**src/rtl/pwm_capture.sv**
```systemverilog
// PWM input capture: measures period (rise to rise) and high time of pwm_in in clk
// cycles, flags a stalled input as stuck along with the level it stalled at.
module pwm_capture #(
  parameter int WIDTH       = 24,
  parameter int SYNC_STAGES = 2
) (
  input  logic             clk,
  input  logic             rst,
  input  logic             pwm_in,
  output logic [WIDTH-1:0] cap_period,
  output logic [WIDTH-1:0] cap_high,
  output logic             cap_valid,
  output logic             stuck,
  output logic             stuck_level
);

  typedef enum logic [1:0] {ARM, HIGH, LOW} state_t;

  localparam logic [WIDTH-1:0] CNT_MAX = '1;

  logic [SYNC_STAGES-1:0] sync;
  logic                   s, s_d, rise, fall;

  state_t           state, state_nxt;
  logic [WIDTH-1:0] cnt, cnt_nxt, cnt_inc;
  logic [WIDTH-1:0] high_lat, high_lat_nxt;
  logic [WIDTH-1:0] period_nxt, high_nxt;
  logic             valid_nxt, stuck_nxt, level_nxt;

  always_ff @(posedge clk) begin
    if (rst) begin
      sync <= '0;
      s_d  <= 1'b0;
    end else begin
      sync <= {sync[SYNC_STAGES-2:0], pwm_in};
      s_d  <= s;
    end
  end

  assign s    = sync[SYNC_STAGES-1];
  assign rise = s & ~s_d;
  assign fall = ~s & s_d;

  // Saturate so a fall landing on the last count cannot wrap into LOW;
  // the timeout then fires on the following cycle.
  assign cnt_inc = (cnt == CNT_MAX) ? cnt : cnt + WIDTH'(1);

  always_comb begin
    state_nxt    = state;
    cnt_nxt      = cnt;
    high_lat_nxt = high_lat;
    period_nxt   = cap_period;
    high_nxt     = cap_high;
    valid_nxt    = 1'b0;
    stuck_nxt    = stuck;
    level_nxt    = stuck_level;
    unique case (state)
      ARM: begin
        cnt_nxt = '0;
        if (rise) begin
          cnt_nxt   = WIDTH'(1);
          state_nxt = HIGH;
        end
      end
      HIGH: begin
        if (fall) begin
          high_lat_nxt = cnt;
          cnt_nxt      = cnt_inc;
          state_nxt    = LOW;
        end else if (cnt == CNT_MAX) begin
          stuck_nxt = 1'b1;
          level_nxt = s;
          cnt_nxt   = '0;
          state_nxt = ARM;
        end else begin
          cnt_nxt = cnt_inc;
        end
      end
      LOW: begin
        if (rise) begin
          period_nxt = cnt;
          high_nxt   = high_lat;
          valid_nxt  = 1'b1;
          stuck_nxt  = 1'b0;
          cnt_nxt    = WIDTH'(1);
          state_nxt  = HIGH;
        end else if (cnt == CNT_MAX) begin
          stuck_nxt = 1'b1;
          level_nxt = s;
          cnt_nxt   = '0;
          state_nxt = ARM;
        end else begin
          cnt_nxt = cnt_inc;
        end
      end
      default: begin
        cnt_nxt   = '0;
        state_nxt = ARM;
      end
    endcase
  end

  always_ff @(posedge clk) begin
    if (rst) begin
      state       <= ARM;
      cnt         <= '0;
      high_lat    <= '0;
      cap_period  <= '0;
      cap_high    <= '0;
      cap_valid   <= 1'b0;
      stuck       <= 1'b0;
      stuck_level <= 1'b0;
    end else begin
      state       <= state_nxt;
      cnt         <= cnt_nxt;
      high_lat    <= high_lat_nxt;
      cap_period  <= period_nxt;
      cap_high    <= high_nxt;
      cap_valid   <= valid_nxt;
      stuck       <= stuck_nxt;
      stuck_level <= level_nxt;
    end
  end

endmodule

```
**config.mk**
```make
export PLATFORM = ihp-sg13g2
export DESIGN_NAME = pwm_capture
export DESIGN_NICKNAME = d
export VERILOG_FILES = /design/src/rtl/pwm_capture.sv
export SDC_FILE = /design/constraint.sdc
export NUM_CORES = 1
export LEC_CHECK = 0
export BUFFER_PORTS_ARGS = -buffer_cell sg13g2_buf_2
export CELL_PAD_IN_SITES_DETAIL_PLACEMENT = 2
export CELL_PAD_IN_SITES_GLOBAL_PLACEMENT = 2
export CORE_ASPECT_RATIO = 0.9
export CORE_UTILIZATION = 42
export DETAILED_ROUTE_END_ITERATION = 16
export GPL_ROUTABILITY_DRIVEN = 0
export PLACE_DENSITY = 0.88
export SLEW_MARGIN = 10
export SYNTH_ARGS = -nofsm -noshare
export SYNTH_HDL_FRONTEND = slang
export SYNTH_SLANG_ARGS = --single-unit
```
**constraint.sdc**
```tcl
create_clock -name clk -period 2.1 [get_ports clk]
set_input_delay 0.21 -clock clk [delete_from_list [all_inputs] [get_ports clk]]
set_output_delay 0.21 -clock clk [all_outputs]
set_load 0.005 [all_outputs]
```
# Yosys cells after proc, flatten, opt, wreduce, memory -nomap -nowiden
# Cells that the tools add are included.
# word_totals
ff_bits	104
latchBits	0
ramBits	0
mem_bits_ro	0
inputBits	3
output_inout_bits	51
elab_cells	49
n_memories	0
# classes
add_sub_neg	1
multipliers	0
div_mod_pow	0
order_cmp	0
n_eq_ne	6
shift	0
n_mux	20
bitwise	5
reduce_logical	7
# ops
operator	count
24-bit two-way mux	4
24-bit one-hot mux with 3 select lines	1
24-bit by 1-bit adder with 24-bit output (second input constant)	1
24-bit equality test (second input constant)	1
1-bit two-way mux	8
2-bit two-way mux	4
2-bit != test (second input constant)	3
2-bit one-hot mux with 3 select lines	1
2-bit AND reduction	3
1-bit one-hot mux with 2 select lines	2
1-bit NOT	3
3-bit AND reduction	1
1-bit bitwise AND	2
2-bit by 1-bit equality test with 1-bit output (second input constant)	1
2-bit equality test (second input constant)	1
2-bit zero test	1
2-bit nonzero test	1
2-bit OR reduction	1

# Depth between registers and ports, before layout
# Gate-level depths: netlist of the first run.
# logic_depth
depth_word	5
ltp_mapped	9
mapped_depth_nobuf	5

# Least setup slack after synthesis of the first run
# OpenSTA, ideal clock, no wires.
# synth_path
path_type	reg2reg
startpoint	register cnt[1]
endpoint	register cnt[12]
setup_ps	130
t_arrival_ps	1252
required_time_ps	1970
slack_ps	719
path_stages_with_launch	10
path_buffers	4
synth_period_minus_slack_ps	1381
cell_sequence	dfrbpq_1 -> nand4_1 -> buf_4 -> nor4_2 -> nand4_1 -> buf_4 -> or2_1 -> buf_4 -> buf_16 -> o21ai_1
# synth_between
elab_chain_len	5
word_cells_on_any_way	7
cone_classes	add/sub (1); eq/ne (1); mux (5)
# synth_lines
item	line_no	source
start, declared	25	logic [WIDTH-1:0] cnt, cnt_nxt, cnt_inc;
start signal, assigned	115	cnt <= cnt_nxt;
24-bit by 1-bit adder with 24-bit output or 24-bit equality test (tied branches)	46, 70, 87	
24-bit two-way mux	46	assign cnt_inc = (cnt == CNT_MAX) ? cnt : cnt + WIDTH'(1);
24-bit two-way mux	70, 87	
24-bit two-way mux, on equally long branches	80, 66	
24-bit one-hot mux with 3 select lines *	57	unique case (state)
# Every way passes the cells marked *; elsewhere a longest branch is shown, timed or not.
# A chain may end at the register's enable or synchronous reset.

# Worst setup path after layout of the first run
# layout_path
startpoint	register state[1]
endpoint	register cnt[9]
# layout_between
elab_chain_len	2
word_cells_on_any_way	4
cone_classes	eq/ne (2); mux (1); reduce/logical (1)
# layout_lines
item	line_no	source
start, declared	24	state_t state, state_nxt;
start signal, assigned	114	state <= state_nxt;
2-bit equality test (tied with other cells)	57	
24-bit one-hot mux with 3 select lines *	57	
# Marked as above.

==> impl_metrics.env, run 1 <==
export IMPL_finalCriticalPeriod_ps=1570
export IMPL_yosysUniqueCellTypes=28
export IMPL_slowest_delay_ps=320
export IMPL_fin_skew_ps=4.77
export IMPL_post_cts_resized=0
export IMPL_io_buffers=53
export IMPL_period_share_pct=74.7
export IMPL_numCtsBuffers=17
export IMPL_synth_top_cell_area_share_pct=60.4
export IMPL_cts_tree="built"
export IMPL_antenna_found_initial=0
export IMPL_ant_nets=0
export IMPL_relSlewSlack_pct=84.2
export IMPL_power_frac_clock_pct=38.8
export IMPL_syn_avg_cell_area_um2=17.3
export IMPL_fillCellCount=1237
export IMPL_setup_viol=0
export IMPL_fmax_mhz=637
export IMPL_dieHeight_um=169
export IMPL_grt_overflow=0
export IMPL_peakVddDrop_v=0.00738
export IMPL_p_int_uw=3850
export IMPL_hold_viol_final=0
export IMPL_p_per_area_nw_per_um2=429
export IMPL_pwr_share_seq_pct=59.9
export IMPL_grt_setup_unrepaired="false"
export IMPL_final_layout_size_suffix_gt1_share_pct=10.8
export IMPL_clkTransAtPathRegs_ps=30
export IMPL_cpMostUsedCell="nand2_1"
export IMPL_fin_nets=676
export IMPL_die_area_um2=31300
export IMPL_cts_buffer_depth=2
export IMPL_netlist_instances=488
export IMPL_dp_hpwl_um=14200
export IMPL_critPathLaunchType="flop"
export IMPL_p_sw_share_pct=14.3
export IMPL_critical_path_peak_fanout=8
export IMPL_clkSinkCount=104
export IMPL_slew_viol_final=0
export IMPL_failed_checks="max-fanout violations"
export IMPL_crit_slowest_cell="nand2b_1"
export IMPL_worst_pin_slew_ps=396
export IMPL_ys_warn_count=1
export IMPL_ioPinCount=54
export IMPL_worstPathCellList="nor2b_1, nand2_1, nand2_1, nand2b_1, buf_1, o21ai_1"
export IMPL_vias=3714
export IMPL_pwr_share_comb_pct=1.4
export IMPL_drc=0
export IMPL_worstSkewPairLatency_ps=300
export IMPL_syn_to_final_growth_pct=24.1
export IMPL_ys_seq_area_share_pct=60.4
export IMPL_worstPathRequired_ps=2270
export IMPL_cap_violations=0
export IMPL_dr_pass1_iters=4
export IMPL_multiInputGateArea_um2=3020
export IMPL_netlist_area_um2=8440
export IMPL_cp_arrival_ps=1730
export IMPL_crit_type="flop to flop"
export IMPL_hold_path_class="input port to flop"
export IMPL_dr_first_iter_drc_count=173
export IMPL_grtUsageTotal_pct=8.45
export IMPL_cts_root_buffer="buf_8"
export IMPL_grt_pass1_wl_um=29700
export IMPL_synth_area_leader_cell="dfrbpq_1"
export IMPL_routedWlPerCell_um=27.5
export IMPL_drt_vias_per_instance=5.47
export IMPL_grt_pass1_vias=4157
export IMPL_n_tap_cell=0
export IMPL_ys_ff_latch=104
export IMPL_cts_hold_buf=0
export IMPL_tns_ps=0
export IMPL_row_count=35
export IMPL_outcome="finished with violations"
export IMPL_critPathCaptureType="flop"
export IMPL_core_area_um2=19700
export IMPL_start_util_pct=42.9
export IMPL_diodes=0
export IMPL_power_leakage_uw=0.609
export IMPL_fp_dieW_um=184
export IMPL_netSwitchingPower_uw=641
export IMPL_seqCellArea_um2=5090
export IMPL_finish_utilization_pct=53.2
export IMPL_postCtsSetupRepairBufs=0
export IMPL_grt_start_max_net_pins=17
export IMPL_synth_area_leaders="dfrbpq_1 60%, nand2_1 14%, a21oi_1 9.0%"
export IMPL_routed_wl_um=18700
export IMPL_htree_num_levels=4
export IMPL_drv_fanout=1
[registers in the layout, indices dropped and copies added (netlist names)]
signal / flops
cap_valid: 1
high_lat: 24
cap_period: 24
s_d: 1
sync: 2
state: 2
stuck: 1
cap_high: 24
stuck_level: 1
cnt: 24
[worst max-delay path, delay by kind of cell, from the launching register on]
kind                   cells  cell delay, ps
buffers and inverters      1             210
DFF                        1             220
AOI/OAI and AO/OA          1             120
and+or+nand+nor            4             870
[cells in the mapped netlist]
library cell and instances:
a21oi_1 84, nand4_1 8, nor3_1 2, and2_1 3, tiehi 1, xnor2_1 9, buf_4 3, and3_1 5
inv_1 4, nor2b_1 9, nand2_1 158, nand3b_1 1, buf_16 1, nand3_1 9, nor4_1 1, and4_1 1
or2_1 1, buf_2 1, nor2_1 18, nand2b_1 5, xor2_1 12, nor3_2 1, o21ai_1 16, buf_1 27
nor4_2 1, dfrbpq_1 104, mux2_1 1, a21o_1 2
[per-layer routing]
metal   vias to the layer above  wire length, um  track usage [%]
Metal3                       35             7090             11.5
Metal4                        0              202           0.0144
Metal2                     1713            11400             23.6
Metal5                        -                0                0
Metal1                     1966                -                -
[per-stage QoR]
stage               hold slack, ps  area (um^2)  setup WS, ps  total power (uW)  cells
finish                        56.1        10500           531              4490    679
global route                  31.4        10500           392              4610    679
CTS                           41.5        10500           534              4520    679
detailed placement             271         9680           581              2770    654
global placement               255         9680           684              2770    654
floorplan                      246         9190           719              2750    591
[area by class of cell]
| class | instances | area share, % |
|---|---|---|
| sequential | 104 | 48.6 |
| clock buffer | 17 | 7.15 |
| multi-input combinational | 347 | 28.9 |
| tie | 104 | 7.21 |
| inverter | 4 | 0.208 |
| clock inverter | 8 | 0.416 |
| timing repair buffer | 95 | 7.52 |
[final timing paths]
check	startpoint	slack [ps]	endpoint	cells after the start
max reg2reg	state[1]	530	cnt[9]	6
min reg2reg	sync[0]	280	sync[1]	1
max	state[1]	530	cnt[9]	6
min	pwm_in	60	sync[0]	2
[power groups by stage]
stage	Clock, uW	Sequential (uW)	Combinational (uW)
6_report	1740	2690	60.7
5_1_grt	1850	2690	70.5
4_1_cts	1770	2690	55.7
3_5_place_dp	0	2710	54.9
3_3_place_gp	0	2710	53.6
2_1_floorplan	0	2710	41.8
[logic make-up after synthesis]
logic type	share of synthesized area (%)
xor gates and xnor gates	3.61
other	0.0860
muxes	0.215
and+or+nand+nor	20.9
DFF	60.4
buffers and inverters	3.74
AOI/OAI and AO/OA	11.0
[cell usage in the layout, fill, tap and decap left out, drive strengths merged, types with 2 or more instances in the layout]
| master | n |
|---|---|
| nand2 | 158 |
| buf | 112 |
| dfrbpq | 104 |
| tiehi | 104 |
| a21oi | 84 |
| nor2 | 18 |
| o21ai | 16 |
| xor2 | 12 |
| inv | 12 |
| nor2b | 9 |
| nand3 | 9 |
| xnor2 | 9 |
| nand4 | 8 |
| nand2b | 5 |
| and3 | 5 |
| and2 | 3 |
| nor3 | 3 |
| a21o | 2 |
| nor4 | 2 |
Note: power is estimated with default switching activity, not from simulation.
==> run 2, diff against run 1 <==
--- a/config.mk
+++ b/config.mk
@@ -9,10 +9,10 @@
 export CELL_PAD_IN_SITES_DETAIL_PLACEMENT = 2
 export CELL_PAD_IN_SITES_GLOBAL_PLACEMENT = 2
 export CORE_ASPECT_RATIO = 0.9
-export CORE_UTILIZATION = 42
+export CORE_UTILIZATION = 39
 export DETAILED_ROUTE_END_ITERATION = 16
 export GPL_ROUTABILITY_DRIVEN = 0
-export PLACE_DENSITY = 0.88
+export PLACE_DENSITY = 0.83
 export SLEW_MARGIN = 10
 export SYNTH_ARGS = -nofsm -noshare
 export SYNTH_HDL_FRONTEND = slang
==> constraint.sdc (replaced) <==
create_clock -name clk -period 1.46 [get_ports clk]
set_input_delay 0.146 -clock clk [delete_from_list [all_inputs] [get_ports clk]]
set_output_delay 0.146 -clock clk [all_outputs]
set_load 0.005 [all_outputs]
==> impl_metrics.env, run 2 (synthesized netlist as in run 1, its figures left out) <==
export IMPL_final_layout_size_suffix_gt1_share_pct=13.2
export IMPL_finish_utilization_pct=51.3
export IMPL_final_area_um2=10800
export IMPL_grt_pass1_vias=4175
export IMPL_most_common_layout_cells="158 x nand2_1, 104 x tiehi, 102 x dfrbpq_1"
export IMPL_crit_type="flop to flop"
export IMPL_critical_path_peak_fanout=5
export IMPL_cap_violations=0
export IMPL_numCtsBuffers=17
export IMPL_power_frac_clock_pct=38.8
export IMPL_syn_to_final_growth_pct=27.9
export IMPL_routedWlPerCell_um=27.1
export IMPL_cp_arrival_ps=1550
export IMPL_fin_nets=708
export IMPL_hold_viol_final=0
export IMPL_row_count=36
export IMPL_finalCriticalPeriod_ps=1400
export IMPL_grt_overflow=0
export IMPL_worstPathRequired_ps=1610
export IMPL_antenna_found_initial=0
export IMPL_power_leakage_uw=0.670
export IMPL_pwr_share_comb_pct=1.5
export IMPL_ioPinCount=54
export IMPL_diodes=0
export IMPL_final_common_cell="nand2_1"
export IMPL_critPathLaunchType="flop"
export IMPL_slowest_delay_ps=250
export IMPL_peakVddDrop_v=0.0128
export IMPL_vias=3781
export IMPL_dr_pass1_iters=4
export IMPL_cts_root_buffer="buf_8"
export IMPL_cts_buffer_depth=2
export IMPL_cp_num_buf_inv=1
export IMPL_cts_tree="built"
export IMPL_dp_hpwl_um=15000
export IMPL_grt_start_max_net_pins=17
export IMPL_outcome="finished with violations"
export IMPL_worstSkewPairLatency_ps=300
export IMPL_pwr_share_seq_pct=59.8
export IMPL_drt_vias_per_instance=5.32
export IMPL_fmax_mhz=715
export IMPL_dieHeight_um=175
export IMPL_n_tap_cell=0
export IMPL_core_area_um2=21000
export IMPL_setup_slack_ps=61.7
export IMPL_start_util_pct=40.1
export IMPL_p_sw_share_pct=14.3
export IMPL_netSwitchingPower_uw=926
export IMPL_htree_num_levels=4
export IMPL_io_buffers=53
export IMPL_period_share_pct=95.8
export IMPL_clkSinkCount=104
export IMPL_grtUsageTotal_pct=7.98
export IMPL_critPathCaptureType="flop"
export IMPL_dr_first_iter_drc_count=172
export IMPL_worstPathCellList="nand3_1, nor4_2, buf_2, nand4_1, xor2_1, o21ai_1"
export IMPL_fillCellCount=1361
export IMPL_drv_fanout=1
export IMPL_slew_viol_final=0
export IMPL_grt_pass1_wl_um=30000
export IMPL_p_int_uw=5540
export IMPL_fp_dieW_um=190
export IMPL_crit_slowest_cell="nor4_2"
export IMPL_clkTransAtPathRegs_ps=30
export IMPL_pre_cts_ws_ps=-4.88
export IMPL_worst_pin_slew_ps=286
export IMPL_dpl_cell_area_um2=9910
export IMPL_path_delay_family="simple AND/OR/NAND/NOR gates"
export IMPL_routed_wl_um=19300
export IMPL_drc=0
export IMPL_relSlewSlack_pct=88.6
export IMPL_p_per_area_nw_per_um2=599
export IMPL_die_area_um2=33200
export IMPL_fin_skew_ps=6.04
export IMPL_ant_nets=0
export IMPL_failed_checks="max-fanout violations"
export IMPL_setup_viol=0
export IMPL_hold_path_class="input port to flop"
-- run 2: cell types whose count changed in the layout (fill, tap and decap cells not counted), moves of 2 or more --
cell	delta
buf_2	+12
buf_1	+15
buf_4	+4
dfrbpq_1	-2
dfrbpq_2	+2
-- run 2: final cells by class --
type / instances / area, um^2 / share of cell area, %
Inverter: 4 / 21.8 / 0.202
Multi-Input combinational cell: 347 / 3040 / 28.2
Sequential cell: 104 / 5100 / 47.2
Clock buffer: 17 / 749 / 6.94
Timing Repair Buffer: 127 / 1080 / 10.0
Clock inverter: 8 / 43.5 / 0.403
Tie cell: 104 / 755 / 6.99
-- run 2: timing repair --
action	4_1_cts	5_1_grt
cloned	0	0
endpoints found under the setup margin	1	20
gates resized for setup	0	7
pin swaps	1	5
setup buffers	2	4
endpoints found under the hold margin	1	0
hold buffers	1	0
-- run 2: worst paths after layout --
path	start	end	slack [ps]	depth (start not counted)
max	cnt[15]	cnt[22]	60	6
min	rst	state[1]	50	2
max reg2reg	cnt[15]	cnt[22]	60	6
min reg2reg	sync[0]	sync[1]	260	1
-- run 2: power by group through the flow --
| stage | logic [uW] | clock network, uW | registers, uW |
|---|---|---|---|
| global route | 109 | 2660 | 3860 |
| floorplan | 60.2 | 0 | 3900 |
| finish | 94.6 | 2510 | 3870 |
| global placement | 82.8 | 0 | 3900 |
| detailed placement | 84.9 | 0 | 3900 |
| CTS | 87.1 | 2550 | 3860 |
-- run 2: layer usage --
layer,global-route usage [%],wire [um]
Metal2,21.1,11300
Metal3,11.9,7830
Metal4,0.0134,144
Metal5,0,0
-- run 2: through the flow --
step | hold WS [ps] | total power, uW | TNS (ps) | cells
2_1_floorplan | 236 | 3960 | 0 | 591
3_3_place_gp | 250 | 3980 | 0 | 679
3_5_place_dp | 253 | 3990 | -4.88 | 679
4_1_cts | 51.1 | 6500 | 0 | 707
5_1_grt | 49.5 | 6630 | -106 | 711
6_report | 47.8 | 6470 | 0 | 711
-- run 2: worst reg2reg max path, stage by stage (launching register included) --
cell and delay, ps:
dfrbpq_2 220, nand3_1 190, nor4_2 250, buf_2 160, nand4_1 140, xor2_1 140
o21ai_1 150
==> run 3, diff against run 2 <==
--- a/config.mk
+++ b/config.mk
@@ -5,14 +5,16 @@
 export SDC_FILE = /design/constraint.sdc
 export NUM_CORES = 1
 export LEC_CHECK = 0
+export ABC_AREA = 1
 export BUFFER_PORTS_ARGS = -buffer_cell sg13g2_buf_2
+export CAP_MARGIN = 0
 export CELL_PAD_IN_SITES_DETAIL_PLACEMENT = 2
 export CELL_PAD_IN_SITES_GLOBAL_PLACEMENT = 2
 export CORE_ASPECT_RATIO = 0.9
-export CORE_UTILIZATION = 39
+export CORE_UTILIZATION = 38
 export DETAILED_ROUTE_END_ITERATION = 16
 export GPL_ROUTABILITY_DRIVEN = 0
-export PLACE_DENSITY = 0.83
+export PLACE_DENSITY = 0.82
 export SLEW_MARGIN = 10
 export SYNTH_ARGS = -nofsm -noshare
 export SYNTH_HDL_FRONTEND = slang
==> constraint.sdc (replaced) <==
create_clock -name clk -period 1.36 [get_ports clk]
set_input_delay 0.136 -clock clk [delete_from_list [all_inputs] [get_ports clk]]
set_output_delay 0.136 -clock clk [all_outputs]
set_load 0.005 [all_outputs]
==> impl_metrics.env, run 3 <==
export IMPL_synth_common_cells="104 x dfrbpq_1, 90 x inv_1, 77 x nand2_1, 73 x o21ai_1, 51 x a21oi_1"
export IMPL_hold_path_class="input port to flop"
export IMPL_routed_wl_um=22100
export IMPL_dp_hpwl_um=13600
export IMPL_most_common_layout_cells="104 x tiehi, 101 x dfrbpq_1, 96 x inv_1"
export IMPL_drt_vias_per_instance=5.46
export IMPL_fin_nets=752
export IMPL_finish_utilization_pct=53.2
export IMPL_placedCellCount=708
export IMPL_synth_area_leaders="dfrbpq_1 63%, o21ai_1 8.1%, nand2_1 6.9%"
export IMPL_row_count=36
export IMPL_slew_viol_final=0
export IMPL_ys_ff_latch=104
export IMPL_pre_cts_ws_ps=-424
export IMPL_drv_fanout=1
export IMPL_io_buffers=53
export IMPL_fp_dieW_um=189
export IMPL_clkTransAtPathRegs_ps=30
export IMPL_ant_nets=0
export IMPL_seqCellArea_um2=5100
export IMPL_cp_arrival_ps=2250
export IMPL_antenna_found_initial=0
export IMPL_numCtsBuffers=17
export IMPL_yosys_most_used_dff="dfrbpq_1"
export IMPL_critical_path_peak_fanout=4
export IMPL_setup_slack_ps=-693
export IMPL_fin_skew_ps=6.48
export IMPL_synth_top_cell_area_share_pct=62.7
export IMPL_p_per_area_nw_per_um2=640
export IMPL_htree_num_levels=4
export IMPL_worstPathRequired_ps=1550
export IMPL_syn_avg_cell_area_um2=16.6
export IMPL_worst_pin_slew_ps=304
export IMPL_synth_area_leader_cell="dfrbpq_1"
export IMPL_fillCellCount=1327
export IMPL_diodes=0
export IMPL_final_common_cell="tiehi"
export IMPL_final_cells=762
export IMPL_netlist_instances=490
export IMPL_fmax_mhz=487
export IMPL_cts_buffer_depth=2
export IMPL_grt_pass1_vias=4406
export IMPL_core_area_um2=20900
export IMPL_worstPathCellList="nand2_2, nor3_2, nand4_1, nor3_2, nand4_1, buf_1, nor3_2, nand4_1, nor3_2, buf_1, nand4_1, nand2_1, nor2b_1"
export IMPL_ioPinCount=54
export IMPL_dr_pass1_iters=4
export IMPL_peakVddDrop_v=0.0270
export IMPL_clkSinkCount=104
export IMPL_cap_violations=0
export IMPL_dr_first_iter_drc_count=182
export IMPL_setup_viol=28
export IMPL_syn_to_final_growth_pct=36.9
export IMPL_grtUsageTotal_pct=8.48
export IMPL_critPathLaunchType="flop"
export IMPL_grt_start_max_net_pins=17
export IMPL_ys_seq_area_share_pct=62.7
export IMPL_hold_viol_final=0
export IMPL_netlist_area_um2=8130
export IMPL_critPathCaptureType="flop"
export IMPL_start_util_pct=38.9
export IMPL_slowest_delay_ps=220
export IMPL_grt_overflow=0
export IMPL_cts_root_buffer="buf_8"
export IMPL_yosysUniqueCellTypes=21
export IMPL_n_tap_cell=0
export IMPL_ys_warn_count=1
export IMPL_power_leakage_uw=0.657
export IMPL_routedWlPerCell_um=29.0
export IMPL_period_share_pct=151
export IMPL_dpl_cell_area_um2=9890
export IMPL_failed_checks="max-fanout violations, negative setup slack"
export IMPL_outcome="finished with violations"
export IMPL_multiInputGateArea_um2=2500
export IMPL_final_area_um2=11100
export IMPL_whs_ps=36.8
export IMPL_grt_setup_unrepaired="true"
export IMPL_relSlewSlack_pct=87.9
export IMPL_final_layout_size_suffix_gt1_share_pct=17.6
export IMPL_crit_type="flop to flop"
export IMPL_dieHeight_um=174
export IMPL_vias=4158
export IMPL_cts_tree="built"
export IMPL_die_area_um2=32900
export IMPL_worstSkewPairLatency_ps=300
export IMPL_synth_most_common_cell="dfrbpq_1"
export IMPL_grt_pass1_wl_um=31400
export IMPL_crit_slowest_cell="nand4_1"
export IMPL_finalCriticalPeriod_ps=2050
export IMPL_drc=0
run 3: cell count changes in the layout (fill, tap and decap cells not counted), moves of 5 or more:
cell      before  now
a21oi_1       84   27
xor2_1        12    0
xnor2_1        9    1
a21oi_2        0   24
nand2_1      158   74
and3_1         5    0
nand2b_1       5   11
nor2_1        18   11
nand3_1        9   22
inv_1         12   96
buf_1         56   91
o21ai_1       16   73
run 3: power breakdown:
part | total, uW | switching [uW] | internal, uW
registers | 4160 | 4.19 | 4150
logic | 135 | 108 | 26.0
clock network | 2830 | 987 | 1840
total | 7120 | 1100 | 6020
run 3: cell families (layout without fill, tap and decap cells):
| kind of cell | after synthesis | count (layout) | synth area share (%) |
|---|---|---|---|
| flip-flops | 104 | 104 | 62.7 |
| AND/OR/NAND/NOR | 146 | 146 | 14.9 |
| AO/OA/AOI/OAI | 124 | 124 | 13.8 |
| other | 1 | 104 | 0.0893 |
| XOR/XNOR | 1 | 1 | 0.179 |
| buffers and inverters | 114 | 283 | 8.35 |
run 3: cell type report:
class / instances / share of cell area, %
Multi-Input combinational cell: 271 / 22.5
Clock inverter: 8 / 0.391
Sequential cell: 104 / 45.8
Tie cell: 104 / 6.78
Clock buffer: 24 / 7.19
Timing Repair Buffer: 161 / 12.9
Inverter: 90 / 4.44
run 3: path summary, 6_finish.rpt:
kind                              start     endpoint  slack [ps]  depth (start not counted)
worst max-delay path             cnt[1]  stuck_level        -690                         13
worst max register to register   cnt[1]  stuck_level        -690                         13
worst min register to register  sync[0]      sync[1]         260                          1
worst min-delay path                rst     state[0]          40                          2
run 3: what timing repair did:
action / in CTS / in global routing
hold buffers: 1 / 0
endpoints found under the setup margin: 28 / 48
hold endpoints to repair: 1 / 0
resized for setup: 10 / 31
pin swaps: 3 / 3
setup buffers: 14 / 11
run 3: critical path, delay by kind of cell, from the launching register on:
kind	cells	cell delay (ps)
buf+inv	2	270
flops	1	200
simple gates	11	1450
run 3: through the flow:
step	setup TNS, ps	power [uW]
after detailed placement	-10980	4310
after CTS	-11520	7110
after global placement	-7400	4300
final	-18080	7120
after global routing	-20660	7290
after floorplan	-11730	4270
run 3: routing by layer:
layer	global-route usage, %	wire length (um)
Metal5	0	0
Metal4	0.406	846
Metal3	12.4	8790
Metal2	22.3	12400
